### src/rtl/spi_instr_frontend_pkg.sv
// -----------------------------------------------------------------------------
// spi_instr_frontend_pkg
// Shared definitions for the SPI instruction front end and the execution unit
// that consumes its opcode/operand/start outputs.
//   - default field widths (opcode, operand, result byte)
//   - FSM state type for the frame receiver
//   - frame_len(): number of SPI bits in one instruction frame
// Configuration macro: SPI_INSTR_FRONTEND_PARITY_EN adds one trailing
// odd-parity bit to every frame.
// -----------------------------------------------------------------------------
package spi_instr_frontend_pkg;

    localparam int DEF_OPCODE_WIDTH  = 4;
    localparam int DEF_OPERAND_WIDTH = 8;
    localparam int DEF_RESULT_WIDTH  = 8;

`ifdef SPI_INSTR_FRONTEND_PARITY_EN
    localparam int PARITY_BITS = 1;
`else
    localparam int PARITY_BITS = 0;
`endif

    typedef enum logic [1:0] {
        IDLE = 2'd0,
        RECV = 2'd1,
        HOLD = 2'd2
    } state_t;

    // Frame is opcode then operand (each MSB first), plus optional parity bit.
    function automatic int frame_len(input int opcode_w, input int operand_w);
        return opcode_w + operand_w + PARITY_BITS;
    endfunction

endpackage

### src/rtl/spi_sync_edge.sv
// -----------------------------------------------------------------------------
// spi_sync_edge
// Brings one asynchronous SPI pin into the clk domain through SYNC_STAGES
// flops, followed by one history flop used to detect rising/falling edges.
// Ports:
//   clk, rst_n      : system clock, asynchronous active-low reset
//   async_i         : raw pin (asynchronous to clk)
//   rise_o, fall_o  : one-clk strobes on a synchronised 0->1 / 1->0 transition
// RESET_VAL sets the idle level the chain resets to, so that a pin sitting at
// that level after reset release produces no spurious edge.
// -----------------------------------------------------------------------------
module spi_sync_edge
    import spi_instr_frontend_pkg::*;
#(
    parameter int   SYNC_STAGES = 2,
    parameter logic RESET_VAL   = 1'b0
) (
    input  logic clk,
    input  logic rst_n,
    input  logic async_i,
    output logic rise_o,
    output logic fall_o
);

    logic [SYNC_STAGES-1:0] sync_q;
    logic                   prev_q;

    always_ff @(posedge clk or negedge rst_n) begin
        if (!rst_n) begin
            sync_q <= {SYNC_STAGES{RESET_VAL}};
            prev_q <= RESET_VAL;
        end else begin
            sync_q[0] <= async_i;
            for (int i = 1; i < SYNC_STAGES; i++) begin
                sync_q[i] <= sync_q[i-1];
            end
            prev_q <= sync_q[SYNC_STAGES-1];
        end
    end

    assign rise_o =  sync_q[SYNC_STAGES-1] & ~prev_q;
    assign fall_o = ~sync_q[SYNC_STAGES-1] &  prev_q;

endmodule

### src/rtl/spi_instr_frontend.sv
// -----------------------------------------------------------------------------
// spi_instr_frontend
// SPI (mode 0) slave that receives one instruction frame per chip-select
// window and returns a result byte on MISO.
// Ports:
//   clk, rst_n          : system clock, asynchronous active-low reset
//   spi_sclk, spi_cs_n,
//   spi_mosi            : SPI pins, asynchronous to clk
//   spi_miso            : SPI data out, MSB first, 0 when deselected
//   result              : byte loaded into the TX shifter at cs_n fall
//   opcode, operand     : last accepted instruction (held)
//   start               : one-clk pulse when a new instruction is accepted
//   frame_err           : one-clk pulse for a short, long or bad-parity frame
// Configuration macro: SPI_INSTR_FRONTEND_PARITY_EN appends an odd-parity bit
// covering opcode and operand; a mismatch gives frame_err instead of start.
// -----------------------------------------------------------------------------
module spi_instr_frontend
    import spi_instr_frontend_pkg::*;
#(
    parameter int OPCODE_WIDTH  = DEF_OPCODE_WIDTH,
    parameter int OPERAND_WIDTH = DEF_OPERAND_WIDTH,
    parameter int RESULT_WIDTH  = DEF_RESULT_WIDTH,
    parameter int SYNC_STAGES   = 2
) (
    input  logic                     clk,
    input  logic                     rst_n,
    input  logic                     spi_sclk,
    input  logic                     spi_cs_n,
    input  logic                     spi_mosi,
    output logic                     spi_miso,
    input  logic [RESULT_WIDTH-1:0]  result,
    output logic [OPCODE_WIDTH-1:0]  opcode,
    output logic [OPERAND_WIDTH-1:0] operand,
    output logic                     start,
    output logic                     frame_err
);

    localparam int               FRAME_LEN = frame_len(OPCODE_WIDTH, OPERAND_WIDTH);
    localparam int               CNT_W     = $clog2(FRAME_LEN + 1);
    localparam logic [CNT_W-1:0] LAST_BIT  = CNT_W'(FRAME_LEN - 1);

    logic sclk_rise, sclk_fall;
    logic cs_rise, cs_fall;

    spi_sync_edge #(.SYNC_STAGES(SYNC_STAGES), .RESET_VAL(1'b0)) u_sclk_sync (
        .clk    (clk),
        .rst_n  (rst_n),
        .async_i(spi_sclk),
        .rise_o (sclk_rise),
        .fall_o (sclk_fall)
    );

    // cs_n idles high: resetting its chain to 1 avoids a false select at release.
    spi_sync_edge #(.SYNC_STAGES(SYNC_STAGES), .RESET_VAL(1'b1)) u_cs_sync (
        .clk    (clk),
        .rst_n  (rst_n),
        .async_i(spi_cs_n),
        .rise_o (cs_rise),
        .fall_o (cs_fall)
    );

    // MOSI needs no edge detect; its depth matches the sclk chain so the
    // sample lines up with the detected sclk rising edge.
    logic [SYNC_STAGES-1:0] mosi_sync_q;
    logic                   mosi_s;

    always_ff @(posedge clk or negedge rst_n) begin
        if (!rst_n) begin
            mosi_sync_q <= '0;
        end else begin
            mosi_sync_q[0] <= spi_mosi;
            for (int i = 1; i < SYNC_STAGES; i++) begin
                mosi_sync_q[i] <= mosi_sync_q[i-1];
            end
        end
    end

    assign mosi_s = mosi_sync_q[SYNC_STAGES-1];

    state_t                  state_q, state_d;
    logic [CNT_W-1:0]        bit_cnt_q;
    logic [FRAME_LEN-2:0]    frame_q;
    logic [FRAME_LEN-1:0]    frame_d;
    logic [OPCODE_WIDTH-1:0] opcode_q;
    logic [OPERAND_WIDTH-1:0] operand_q;
    logic                    start_q, frame_err_q;
    logic                    extra_seen_q;
    logic [RESULT_WIDTH-1:0] tx_q;

    logic cnt_clr, shift_en, hold_entry, short_err, long_err;
    logic parity_ok, accept, parity_err;

    // The final bit goes straight from MOSI into the decode, so the frame
    // register only needs to hold the earlier FRAME_LEN-1 bits.
    assign frame_d = {frame_q, mosi_s};

`ifdef SPI_INSTR_FRONTEND_PARITY_EN
    assign parity_ok = ^frame_d;
`else
    assign parity_ok = 1'b1;
`endif

    assign accept     = hold_entry &  parity_ok;
    assign parity_err = hold_entry & ~parity_ok;

    // FSM state register
    always_ff @(posedge clk or negedge rst_n) begin
        if (!rst_n) begin
            state_q <= IDLE;
        end else begin
            state_q <= state_d;
        end
    end

    // FSM next state
    always_comb begin
        state_d = state_q;
        case (state_q)
            IDLE: begin
                if (cs_fall) state_d = RECV;
            end
            RECV: begin
                if (cs_rise)                                  state_d = IDLE;
                else if (sclk_rise && (bit_cnt_q == LAST_BIT)) state_d = HOLD;
            end
            HOLD: begin
                if (cs_rise) state_d = IDLE;
            end
            default: state_d = IDLE;
        endcase
    end

    // FSM outputs: per-cycle control strobes for the datapath below
    always_comb begin
        cnt_clr    = 1'b0;
        shift_en   = 1'b0;
        hold_entry = 1'b0;
        short_err  = 1'b0;
        long_err   = 1'b0;
        case (state_q)
            IDLE: begin
                cnt_clr = cs_fall;
            end
            RECV: begin
                if (cs_rise) begin
                    // A select with no clocks at all is not an error.
                    short_err = (bit_cnt_q != '0);
                end else if (sclk_rise) begin
                    shift_en   = 1'b1;
                    hold_entry = (bit_cnt_q == LAST_BIT);
                end
            end
            HOLD: begin
                long_err = sclk_rise & ~cs_rise & ~extra_seen_q;
            end
            default: ;
        endcase
    end

    always_ff @(posedge clk or negedge rst_n) begin
        if (!rst_n) begin
            bit_cnt_q    <= '0;
            frame_q      <= '0;
            opcode_q     <= '0;
            operand_q    <= '0;
            start_q      <= 1'b0;
            frame_err_q  <= 1'b0;
            extra_seen_q <= 1'b0;
            tx_q         <= '0;
        end else begin
            if (cnt_clr)       bit_cnt_q <= '0;
            else if (shift_en) bit_cnt_q <= bit_cnt_q + 1'b1;

            if (shift_en) frame_q <= frame_d[FRAME_LEN-2:0];

            if (accept) begin
                opcode_q  <= frame_d[FRAME_LEN-1 -: OPCODE_WIDTH];
                operand_q <= frame_d[FRAME_LEN-1-OPCODE_WIDTH -: OPERAND_WIDTH];
            end

            start_q     <= accept;
            frame_err_q <= short_err | long_err | parity_err;

            // Only the first surplus edge of a long frame is reported.
            if (hold_entry)    extra_seen_q <= 1'b0;
            else if (long_err) extra_seen_q <= 1'b1;

            // result is captured once per frame; zeros shift in behind it so
            // MISO reads 0 after RESULT_WIDTH bits.
            if (cs_fall)                            tx_q <= result;
            else if (sclk_fall && state_q != IDLE)  tx_q <= tx_q << 1;
        end
    end

    // Not IDLE is exactly "synchronised cs_n low", so MISO is 0 when deselected.
    assign spi_miso  = (state_q != IDLE) & tx_q[RESULT_WIDTH-1];
    assign opcode    = opcode_q;
    assign operand   = operand_q;
    assign start     = start_q;
    assign frame_err = frame_err_q;

endmodule
### config.mk
export PLATFORM = asap7
export DESIGN_NAME = spi_instr_frontend
export DESIGN_NICKNAME = d
export VERILOG_FILES = /design/src/rtl/spi_instr_frontend_pkg.sv /design/src/rtl/spi_sync_edge.sv /design/src/rtl/spi_instr_frontend.sv
export SDC_FILE = /design/constraint.sdc
export NUM_CORES = 1
export LEC_CHECK = 0
export BUFFER_PORTS_ARGS = -buffer_cell BUFx4_ASAP7_75t_R
export CAP_MARGIN = 20
export CELL_PAD_IN_SITES_DETAIL_PLACEMENT = 0
export CELL_PAD_IN_SITES_GLOBAL_PLACEMENT = 1
export CORE_MARGIN = 2
export CORE_UTILIZATION = 30
export CORNER = BC
export DETAILED_ROUTE_END_ITERATION = 12
export GPL_ROUTABILITY_DRIVEN = 0
export PLACE_DENSITY = 0.54
export SYNTH_ARGS = -nofsm -noshare
export SYNTH_HDL_FRONTEND = slang
export SYNTH_SLANG_ARGS = --single-unit
export TNS_END_PERCENT = 5
### constraint.sdc
# times in ps, capacitances in fF
create_clock -name clk -period 200 [get_ports clk]
set_input_delay 10 -clock clk [delete_from_list [all_inputs] [get_ports clk]]
set_output_delay 10 -clock clk [all_outputs]
set_load 2 [all_outputs]
* Word level (Yosys, flattened, before mapping)
Cells that the tools add are included.
Widths: inputs -> output; s select.
** Operators by class
- Bitwise gates (word level) :: 14
- Equality and inequality tests :: 6
- Reductions and logical operators :: 9
- Add/subtract/negate cells :: 1
- Mux-type cells :: 21
** Operators with widths (count)
- $mux 8 :: 2
- $mux 1 :: 12
- $mux 2 :: 4
- $mux 4 :: 2
- $reduce_bool 2->1 :: 4
- $and 1x1->1 :: 7
- $not 1->1 :: 6
- $pmux 2 s3 :: 1
- $add 4x1->4 const B :: 1
- $eq 4x4->1 const B :: 1
- $ne 2x2->1 const B :: 2
- $reduce_bool 4->1 :: 1
- $ne 3x3->1 const B :: 1
- $reduce_and 3->1 :: 1
- $eq 2x1->1 const B :: 1
- $eq 2x2->1 const B :: 1
- $logic_and 1x1->1 :: 2
- $logic_not 2->1 :: 1
- $or 1x1->1 :: 1
** Word-level totals
- Word-level logic and storage cells :: 65
- Register bits :: 48
- Input bits :: 13
- Output and inout port bits :: 15

* Depth between registers and ports, before layout
Gate-level depths: netlist of the first run.
- Word-level depth :: 8
- Mapped depth :: 6
- Gate-level depth less buffers :: 5

* Cells and area by module
Synthesis of the first run repeated with hierarchy kept, for this count alone.
** Second synthesis, totals
- Cell total of the unflattened synthesis :: 191
- Area total of the unflattened synthesis :: 31.697 µm²
** By module, submodules not included
- spi_instr_frontend :: sequential area each 15.921 µm², cells an instance 175, times used 1, area an instance 28.606 µm²
- spi_sync_edge :: sequential area each 1.137 µm², cells an instance 8, times used 2, area an instance 1.545 µm²

* Worst setup path after synthesis of the first run
OpenSTA, ideal clock, no wires.
- Path kind :: register to register
- Start :: register bit_cnt_q[1]
- End :: register opcode_q[0] (netlist: opcode[0])
- Arrival time :: 149.1 ps
- Setup time :: 15.0 ps
- Cell stages (with the launch flop) :: 6
- Slack :: 35.8 ps
- Path buffers :: 1
- Path through :: DFFASRHQNx1 NOR2x2 AND5x2 NAND2x2 BUFx6f AOI21x1
** Between the ends
- Longest elaborated chain between the ends :: 4
** RTL lines
- from (decl) :: RTL line spi_instr_frontend.sv:81 : logic [CNT_W-1:0] bit_cnt_q;
- from (signal assigned) :: RTL line spi_instr_frontend.sv:172 : else if (shift_en) bit_cnt_q <= bit_cnt_q + 1'b1;
- $eq 4x4->1 :: RTL line spi_instr_frontend.sv:150 : hold_entry = (bit_cnt_q == LAST_BIT);
- $mux 1 :: RTL line spi_instr_frontend.sv:148 : end else if (sclk_rise) begin
- $mux 1 :: RTL line spi_instr_frontend.sv:145 : if (cs_rise) begin
- $mux 1 :: RTL line spi_instr_frontend.sv:140 : case (state_q)
- to (signal assigned) :: RTL line spi_instr_frontend.sv:177 : opcode_q <= frame_d[FRAME_LEN-1 -: OPCODE_WIDTH];
- to (decl) :: RTL line spi_instr_frontend.sv:84 : logic [OPCODE_WIDTH-1:0] opcode_q;
No other way between the ends.
A chain may end at the register's enable or synchronous reset.

* Worst setup path in the final report of the first run
- Start :: register state_q[1]
- End :: register frame_q[0]
** Between the ends
- Longest elaborated chain between the ends :: 2
** RTL lines
- from (decl) :: RTL line spi_instr_frontend.sv:80 : state_t state_q, state_d;
- from (signal assigned) :: RTL line spi_instr_frontend.sv:111 : state_q <= state_d;
- $eq 2x1->1 :: RTL line spi_instr_frontend.sv:140
- $mux 1 :: RTL line spi_instr_frontend.sv:140
- to (signal assigned) :: RTL line spi_instr_frontend.sv:174 : if (shift_en) frame_q <= frame_d[FRAME_LEN-2:0];
- to (decl) :: RTL line spi_instr_frontend.sv:82 : logic [FRAME_LEN-2:0] frame_q;
No other way between the ends.

==> results of run 1 <==
-- per-layer routing --
metal  vias up  GRT usage, %  share of wire, %
M1         843             -                 -
M4          22         1.238               4.7
M5           0         1.824               5.0
M7           -             0                 0
M2        1248         9.680                47
M6           0             0                 0
M3          68         6.492                43
-- cell families after synthesis --
kind of cell	Yosys count	synth area share [%]
AO/OA/AOI/OAI	57	20.09
buffers and inverters	47	8.993
flip-flops	48	55.84
other	1	0.1342
AND/OR/NAND/NOR	50	14.94
-- layout by cell type, fill, tap and decap left out --
cell type     n
BUFx12        2
AND5x2        1
AOI211x1      1
AO32x1        5
AOI21x1      30
OAI21x1       1
BUFx8         1
AND4x1        5
INVx1        33
AO221x1       1
OR3x1         5
AO21x1        9
BUFx2        27
DFFASRHQNx1  48
NOR2x1        2
NAND2x1       5
NOR2x2        1
AND3x1       24
INVx2         4
OA21x2        1
BUFx4        27
OA211x2       8
AOI221x1      1
BUFx6f        1
OR4x1         1
AND2x2        3
AND5x1        1
NAND2x2       1
AND2x4        1
BUFx3         8
TIEHIx1      48
-- how the worst max path moves through the flow --
stage,endpoint,slack [ps],cells past startpoint
global route,operand[1],14,5
finish,frame_q[0],20,4
detailed placement,operand[1],26,5
floorplan,opcode[0],36,5
CTS,frame_q[1],21,5
global placement,operand[1],27,5
-- state kept, by name (all words and copies together), names as in the netlist --
name	count
tx_q	8
operand	8
u_cs_sync.sync_q	2
u_sclk_sync.sync_q	2
opcode	4
extra_seen_q	1
bit_cnt_q	4
frame_err	1
frame_q	11
mosi_sync_q	2
state_q	2
u_sclk_sync.prev_q	1
u_cs_sync.prev_q	1
start	1
-- cell type report --
class	instances	area, um2	share of cell area (%)
Clock buffer	8	1.006	2.406
Inverter	37	1.677	4.010
Multi-Input combinational cell	107	11.42	27.30
Sequential cell	48	18.20	43.51
Tap cell	76	2.216	5.300
Tie cell	48	2.100	5.021
Timing Repair Buffer	58	5.205	12.45
-- power by group --
part	switching [mW]	internal, mW
combinational	0.101	0.0925
sequential	0.0634	0.369
clock	0.118	0.125
-- per-stage QoR --
step | utilization [%] | hold slack, ps | std cells | total power [mW]
after floorplan | - | -15.79 | 250 | 0.5887
after global placement | 36.86 | 16.27 | 352 | 0.6273
after detailed placement | 36.86 | 16.32 | 352 | 0.6271
after CTS | 39.31 | 2.491 | 382 | 0.8760
after global routing | 39.31 | 0.5720 | 382 | 0.9029
final | 39.31 | 4.794 | 382 | 0.8686
-- worst max-delay path, stage by stage (launching register included) --
cell and delay, ps:
DFFASRHQNx1 58, OA211x2 45, BUFx3 28, AND3x1 19, AOI21x1 9
==> results by group, run 1 <==
Run status
  • Status: completed

Power
  • PD cells: a little over 20000 nW/um2
  • Leakage power: 18.98 nW
  • Maximum vdd ir drop: approximately 7.7 mV

Drt
  • Total routed wirelength: 637 um
  • First-pass detailed-route iteration total: 4
  • DRC viols: 0
  • Post-DR wirelength/cell: between 1.5 and 2 um
  • Routed vias: 2181
  • Drt via density: 5.709
  • Length of routed M4 wiring: around 30 um
  • Detailed-routing wirelength on M2: 297 um
  • Post-detailed-route count of antenna-violating nets: 0
  • Sum of M3 wire segment lengths after detailed routing: ~280 um
  • Number of design-rule violations left by the first detailed-router iteration: between 80 and 90

Logic synthesis
  • Biggest area consumer among synthesized cells: DFFASRHQNx1
  • Largest cells by area after synthesis: DFFASRHQNx1, AOI21x1, AND3x1
  • Distinct cell type count of the synthesized netlist: 29
  • Sequential share of the synthesized area: 55.84%
  • Synth top area share: 55.84%
  • Most frequent cells after synthesis: DFFASRHQNx1, INVx1, AOI21x1
  • Count of warnings emitted by yosys: 1
  • Gate Count Post-Synth: between 200 and 250
  • Average footprint of a synthesized cell: between 0.15 and 0.2 um2
  • Post-synthesis instance area: 32.59 um2
  • Leading cell type by number of instances after synthesis: DFFASRHQNx1
  • Primary flip-flop cell chosen by synthesis mapping: DFFASRHQNx1
  • Share of synthesized flip-flops with an asynchronous set or reset: between 90% and 100%
  • Total of flip-flops plus latches after synthesis: 48

Global route
  • Largest net degree at the start of global routing: 46
  • Total congestion overflow after global routing: 0
  • Global-route wire length before repair: ~1000 um
  • Via count of the first global-routing pass: roughly 2000
  • Global-route usage over all layers: 3.888%

Critical path
  • Nature of the critical path endpoint: flop
  • Largest fanout on the critical path: 22
  • CP Launch Point: state_q[1]
  • Critical path start-end classification: reg2reg
  • Number of cells on the worst reg-to-reg path: 4
  • Worst reg2reg startpoint: state_q[1]
  • Worst reg-to-reg setup slack: 20 ps
  • Endpoint of the worst-slack reg-to-reg timing path: frame_q[0]
  • Crit path arrival time: 208 ps
  • Crit path required time: roughly 230 ps
  • Startpoint class of the critical path: flop

Place
  • Number of I/O port buffers: 27
  • Worst-case setup slack after placement: around 26 ps
  • Post-detailed-placement cell area: approximately 39 um2
  • Sum of net half-perimeters after detailed placement: between 400 and 500 um

Timing
  • Final count of pins violating max slew: 0
  • Crit path time final: between 150 and 200 ps
  • Final Worst Setup Slack: between 15 and 20 ps
  • Final TNS setup: 0 ps
  • Worst Clk Skew: about 4.4 ps
  • Number of hold violations in the final report: 0
  • Number of endpoints failing setup at the final stage: 0
  • Unrepaired setup endpoints after global routing: false
  • Highest attainable clock frequency: 5.547 GHz
  • Worst slew margin: 51.17%
  • Slew @ Worst Pin: 156.2 ps
  • Final cycle utilization of the critical path: between 90% and 100%

Clock tree
  • Source-to-sink clock delay at the later pin of the worst-skew pair: ~42 ps
  • Clock-pin slew on the worst setup and hold paths: 32 ps
  • Depth of the CTS H-tree: 2
  • Longest Clk Path Bufs: 2
  • Clock tree from TritonCTS: built
  • CTS sink count: 48
  • Number of buffers inserted during clock tree synthesis: 5
  • Number of buffers inserted for hold repair after clock tree synthesis: 22
  • Post CTS Setup Buffer Count: 0
  • Master cell of the clock root buffer: BUFx2
  • Post-CTS sizing: 0

Final layout
  • Layout net count: 318
  • Fill cell instance count of the final layout: approximately 570
  • Antenna cells: 0
  • Layout-stage area growth over the synthesis result: 28.32%
  • Share of post-route cells with drive strength above 1: around 28%
  • Post-route cell area: roughly 42 um2

Hold path
  • Capture endpoint of the worst hold path: u_sclk_sync.sync_q[0]
  • Hold path startpoint: spi_sclk
  • Path type of the worst min-delay path: in2reg
  • Worst hold stages: 4

Floorplanning
  • Die height: roughly 14 um
  • Width of the chip: 14.42 um
  • Die Outline Area: about 210 um2
  • Number of primary I/O pins: 28
  • Core area: ~110 um2
  • # rows: 38
  • Starting utilization of the core area: between 30% and 40%

Run
  • Number of violations of the max-capacitance limit: 0
Note: power is estimated with default switching activity, not from simulation.
==> inputs of run 2 (changes only) <==
--- a/config.mk
+++ b/config.mk
@@ -5,6 +5,7 @@
 export SDC_FILE = /design/constraint.sdc
 export NUM_CORES = 1
 export LEC_CHECK = 0
+export ABC_AREA = 1
 export BUFFER_PORTS_ARGS = -buffer_cell BUFx4_ASAP7_75t_R
 export CAP_MARGIN = 20
 export CELL_PAD_IN_SITES_DETAIL_PLACEMENT = 0
@@ -14,7 +15,7 @@
 export CORNER = BC
 export DETAILED_ROUTE_END_ITERATION = 12
 export GPL_ROUTABILITY_DRIVEN = 0
-export PLACE_DENSITY = 0.54
+export PLACE_DENSITY = 0.53
 export SYNTH_ARGS = -nofsm -noshare
 export SYNTH_HDL_FRONTEND = slang
 export SYNTH_SLANG_ARGS = --single-unit
==> constraint.sdc (replaced) <==
# times in ps, capacitances in fF
create_clock -name clk -period 200 [get_ports clk]
set_input_delay 20 -clock clk [delete_from_list [all_inputs] [get_ports clk]]
set_output_delay 20 -clock clk [all_outputs]
set_load 2 [all_outputs]
==> results by group, run 2 <==
Drt
  • Number of design-rule violations left by the first detailed-router iteration: 37
  • Total routed wirelength: 591 um
  • Routed vias: around 2100
  • First-pass detailed-route iteration total: 2
  • Drt via density: around 5.4
  • Post-detailed-route count of antenna-violating nets: 0
  • DRC viols: 0
  • Post-DR wirelength/cell: 1.555 um

Critical path
  • CP Launch Point: state_q[1]
  • Crit path buf inv count: 2
  • Worst reg2reg startpoint: u_cs_sync.prev_q
  • Critical path start-end classification: reg2out
  • Worst-path cell with the longest stage delay: DFFASRHQNx1
  • Startpoint class of the critical path: flop
  • Crit path arrival time: about 170 ps
  • Cell family contributing the most delay on the critical path: flip-flops
  • Crit path required time: between 150 and 200 ps
  • CP peak stage delay: roughly 58 ps
  • Largest fanout on the critical path: 3
  • Nature of the critical path endpoint: primary output
  • Critical-path cell list: NAND2x1 > INVx1 > NOR2x1 > BUFx4

Floorplanning
  • Starting utilization of the core area: between 30% and 40%
  • Width of the chip: between 10 and 15 um
  • Number of primary I/O pins: 28
  • Core area: between 100 and 150 um2
  • Die Outline Area: roughly 220 um2
  • Die height: between 10 and 15 um
  • # rows: 39

Hold path
  • Path type of the worst min-delay path: in2async

Power
  • Maximum vdd ir drop: 6.128 mV
  • PD cells: roughly 18000 nW/um2
  • Total design power: between 700 and 800 uW
  • Leakage power: ~19 nW

Final layout
  • Share of the core filled with cells in the final layout: between 30% and 40%
  • Most common cell after layout, fill and taps aside: OAI21x1
  • Post-layout instance count excluding filler cells: 380
  • Layout-stage area growth over the synthesis result: 23.85%
  • Number of flip-flops under the largest register name: 11
  • Antenna cells: 0
  • Share of post-route cells with drive strength above 1: about 24%
  • Leading cell types in the layout, fill and taps excluded: OAI21x1, DFFASRHQNx1, TIEHIx1
  • Fill cell instance count of the final layout: 580
  • Post-route cell area: around 43 um2
  • Layout net count: 314
  • Register ranked first by flip-flop count: frame_q

Run status
  • Status: complete, but fails checks
  • Violations in the final reports: hold timing

Clock tree
  • Longest Clk Path Bufs: 2
  • Number of buffers inserted during clock tree synthesis: 5
  • Clock tree from TritonCTS: built
  • CTS sink count: 48
  • Master cell of the clock root buffer: BUFx4
  • Post-CTS sizing: 0
  • Source-to-sink clock delay at the later pin of the worst-skew pair: approximately 44 ps
  • Depth of the CTS H-tree: 2
  • Clock-pin slew on the worst setup and hold paths: roughly 22 ps

Global route
  • Largest net degree at the start of global routing: 49
  • Global-route usage over all layers: under 10%
  • Global-route wire length before repair: between 900 and 1000 um
  • Total congestion overflow after global routing: 0
  • Via count of the first global-routing pass: approximately 1900

Logic synthesis
  • Biggest area consumer among synthesized cells: DFFASRHQNx1
  • Total of flip-flops plus latches after synthesis: 48
  • Distinct cell type count of the synthesized netlist: 23
  • Gate Count Post-Synth: around 210
  • Average footprint of a synthesized cell: around 0.16 um2
  • Primary flip-flop cell chosen by synthesis mapping: DFFASRHQNx1
  • Largest cells by area after synthesis: DFFASRHQNx1, OAI21x1, NAND2x1
  • Count of warnings emitted by yosys: 1
  • Leading cell type by number of instances after synthesis: OAI21x1
  • Sequential share of the synthesized area: 52.68%
  • Share of synthesized flip-flops with an asynchronous set or reset: 100.0%
  • Post-synthesis instance area: approximately 35 um2
  • Synth top area share: 52.68%
  • Most frequent cells after synthesis: OAI21x1, DFFASRHQNx1, INVx1

Timing
  • Worst Hold Slack: -1.434 ps
  • Highest attainable clock frequency: 5.254 GHz
  • Final count of pins violating max slew: 0
  • Unrepaired setup endpoints after global routing: false
  • Worst slew margin: ~70%
  • Number of endpoints failing setup at the final stage: 0
  • Worst Clk Skew: 3.062 ps
  • Number of hold violations in the final report: 4
  • Crit path time final: approximately 190 ps
  • Final TNS setup: 0 ps
  • Final cycle utilization of the critical path: ~95%
  • Slew @ Worst Pin: around 95 ps

Place
  • Number of I/O port buffers: 27
  • Post-detailed-placement cell area: 41.22 um2
  • Placed cell count: between 300 and 400
  • Sum of net half-perimeters after detailed placement: between 400 and 500 um

Run
  • Number of violations of the max-capacitance limit: 0
## run 2: cell types whose count changed in the layout (fill, tap and decap cells not counted), sizes merged, moves of 8 or more
cell	previous run	this run
AND3	24	1
AOI21	30	4
BUF	66	49
NAND2	6	26
NOR2	3	17
OA211	8	0
OAI21	1	55
## run 2: final timing paths
kind | endpoint | slack [ps] | depth (start not counted)
max | spi_miso | 10 | 4
min | operand[4] | -1 | 2
max reg2reg | frame_q[0] | 26 | 6
min reg2reg | u_cs_sync.sync_q[1] | 31 | 1
max in group asynchronous | u_cs_sync.sync_q[0] | 150 | 2
min in group clk | u_cs_sync.sync_q[0] | 2 | 3
## run 2: logic make-up after synthesis
kind of cell,after synthesis,synth area share (%)
simple gates,49,15.28
compound gates,74,24.31
other cells,1,0.1266
buf+inv,41,7.598
flops,48,52.68
## run 2: stage by stage
| step | hold slack (ps) | setup WS [ps] |
|---|---|---|
| after floorplan | -5.792 | 34.63 |
| after global placement | 26.33 | 30.09 |
| after detailed placement | 26.39 | 29.94 |
| after CTS | 0.4451 | 7.296 |
| after global routing | 0.1391 | 2.315 |
| final | -1.434 | 9.657 |
## run 2: repair_timing
item,4_1_cts,5_1_grt
setup buffers,0,0
hold buffers,8,1
endpoints found under the hold margin,49,1
## run 2: power breakdown
| group | switching (mW) | internal [mW] |
|---|---|---|
| logic | 0.114 | 0.0734 |
| registers | 0.0507 | 0.306 |
| clock network | 0.124 | 0.0998 |
| total | 0.289 | 0.479 |
## run 2: per-layer routing
| layer | GRT usage (%) | up-vias | wire length, um |
|---|---|---|---|
| M1 | - | 803 | - |
| M4 | 1.395 | 18 | 35 |
| M7 | 0 | - | 0 |
| M5 | 1.221 | 0 | 21 |
| M3 | 6.268 | 54 | 260 |
| M2 | 8.724 | 1190 | 273 |
| M6 | 0 | 0 | 0 |
## run 2: cell type report
class                   count  area (um2)  area share [%]
multi-input cells         123       13.68           31.97
flip-flops and latches     48       18.20           42.54
clock buffers               6      0.7436           1.738
tie cells                  48       2.100           4.908
clock inverters             2      0.1604          0.3749
inverters                  32       1.545           3.613
well taps                  78       2.274           5.317
repair buffers             43       4.082           9.543
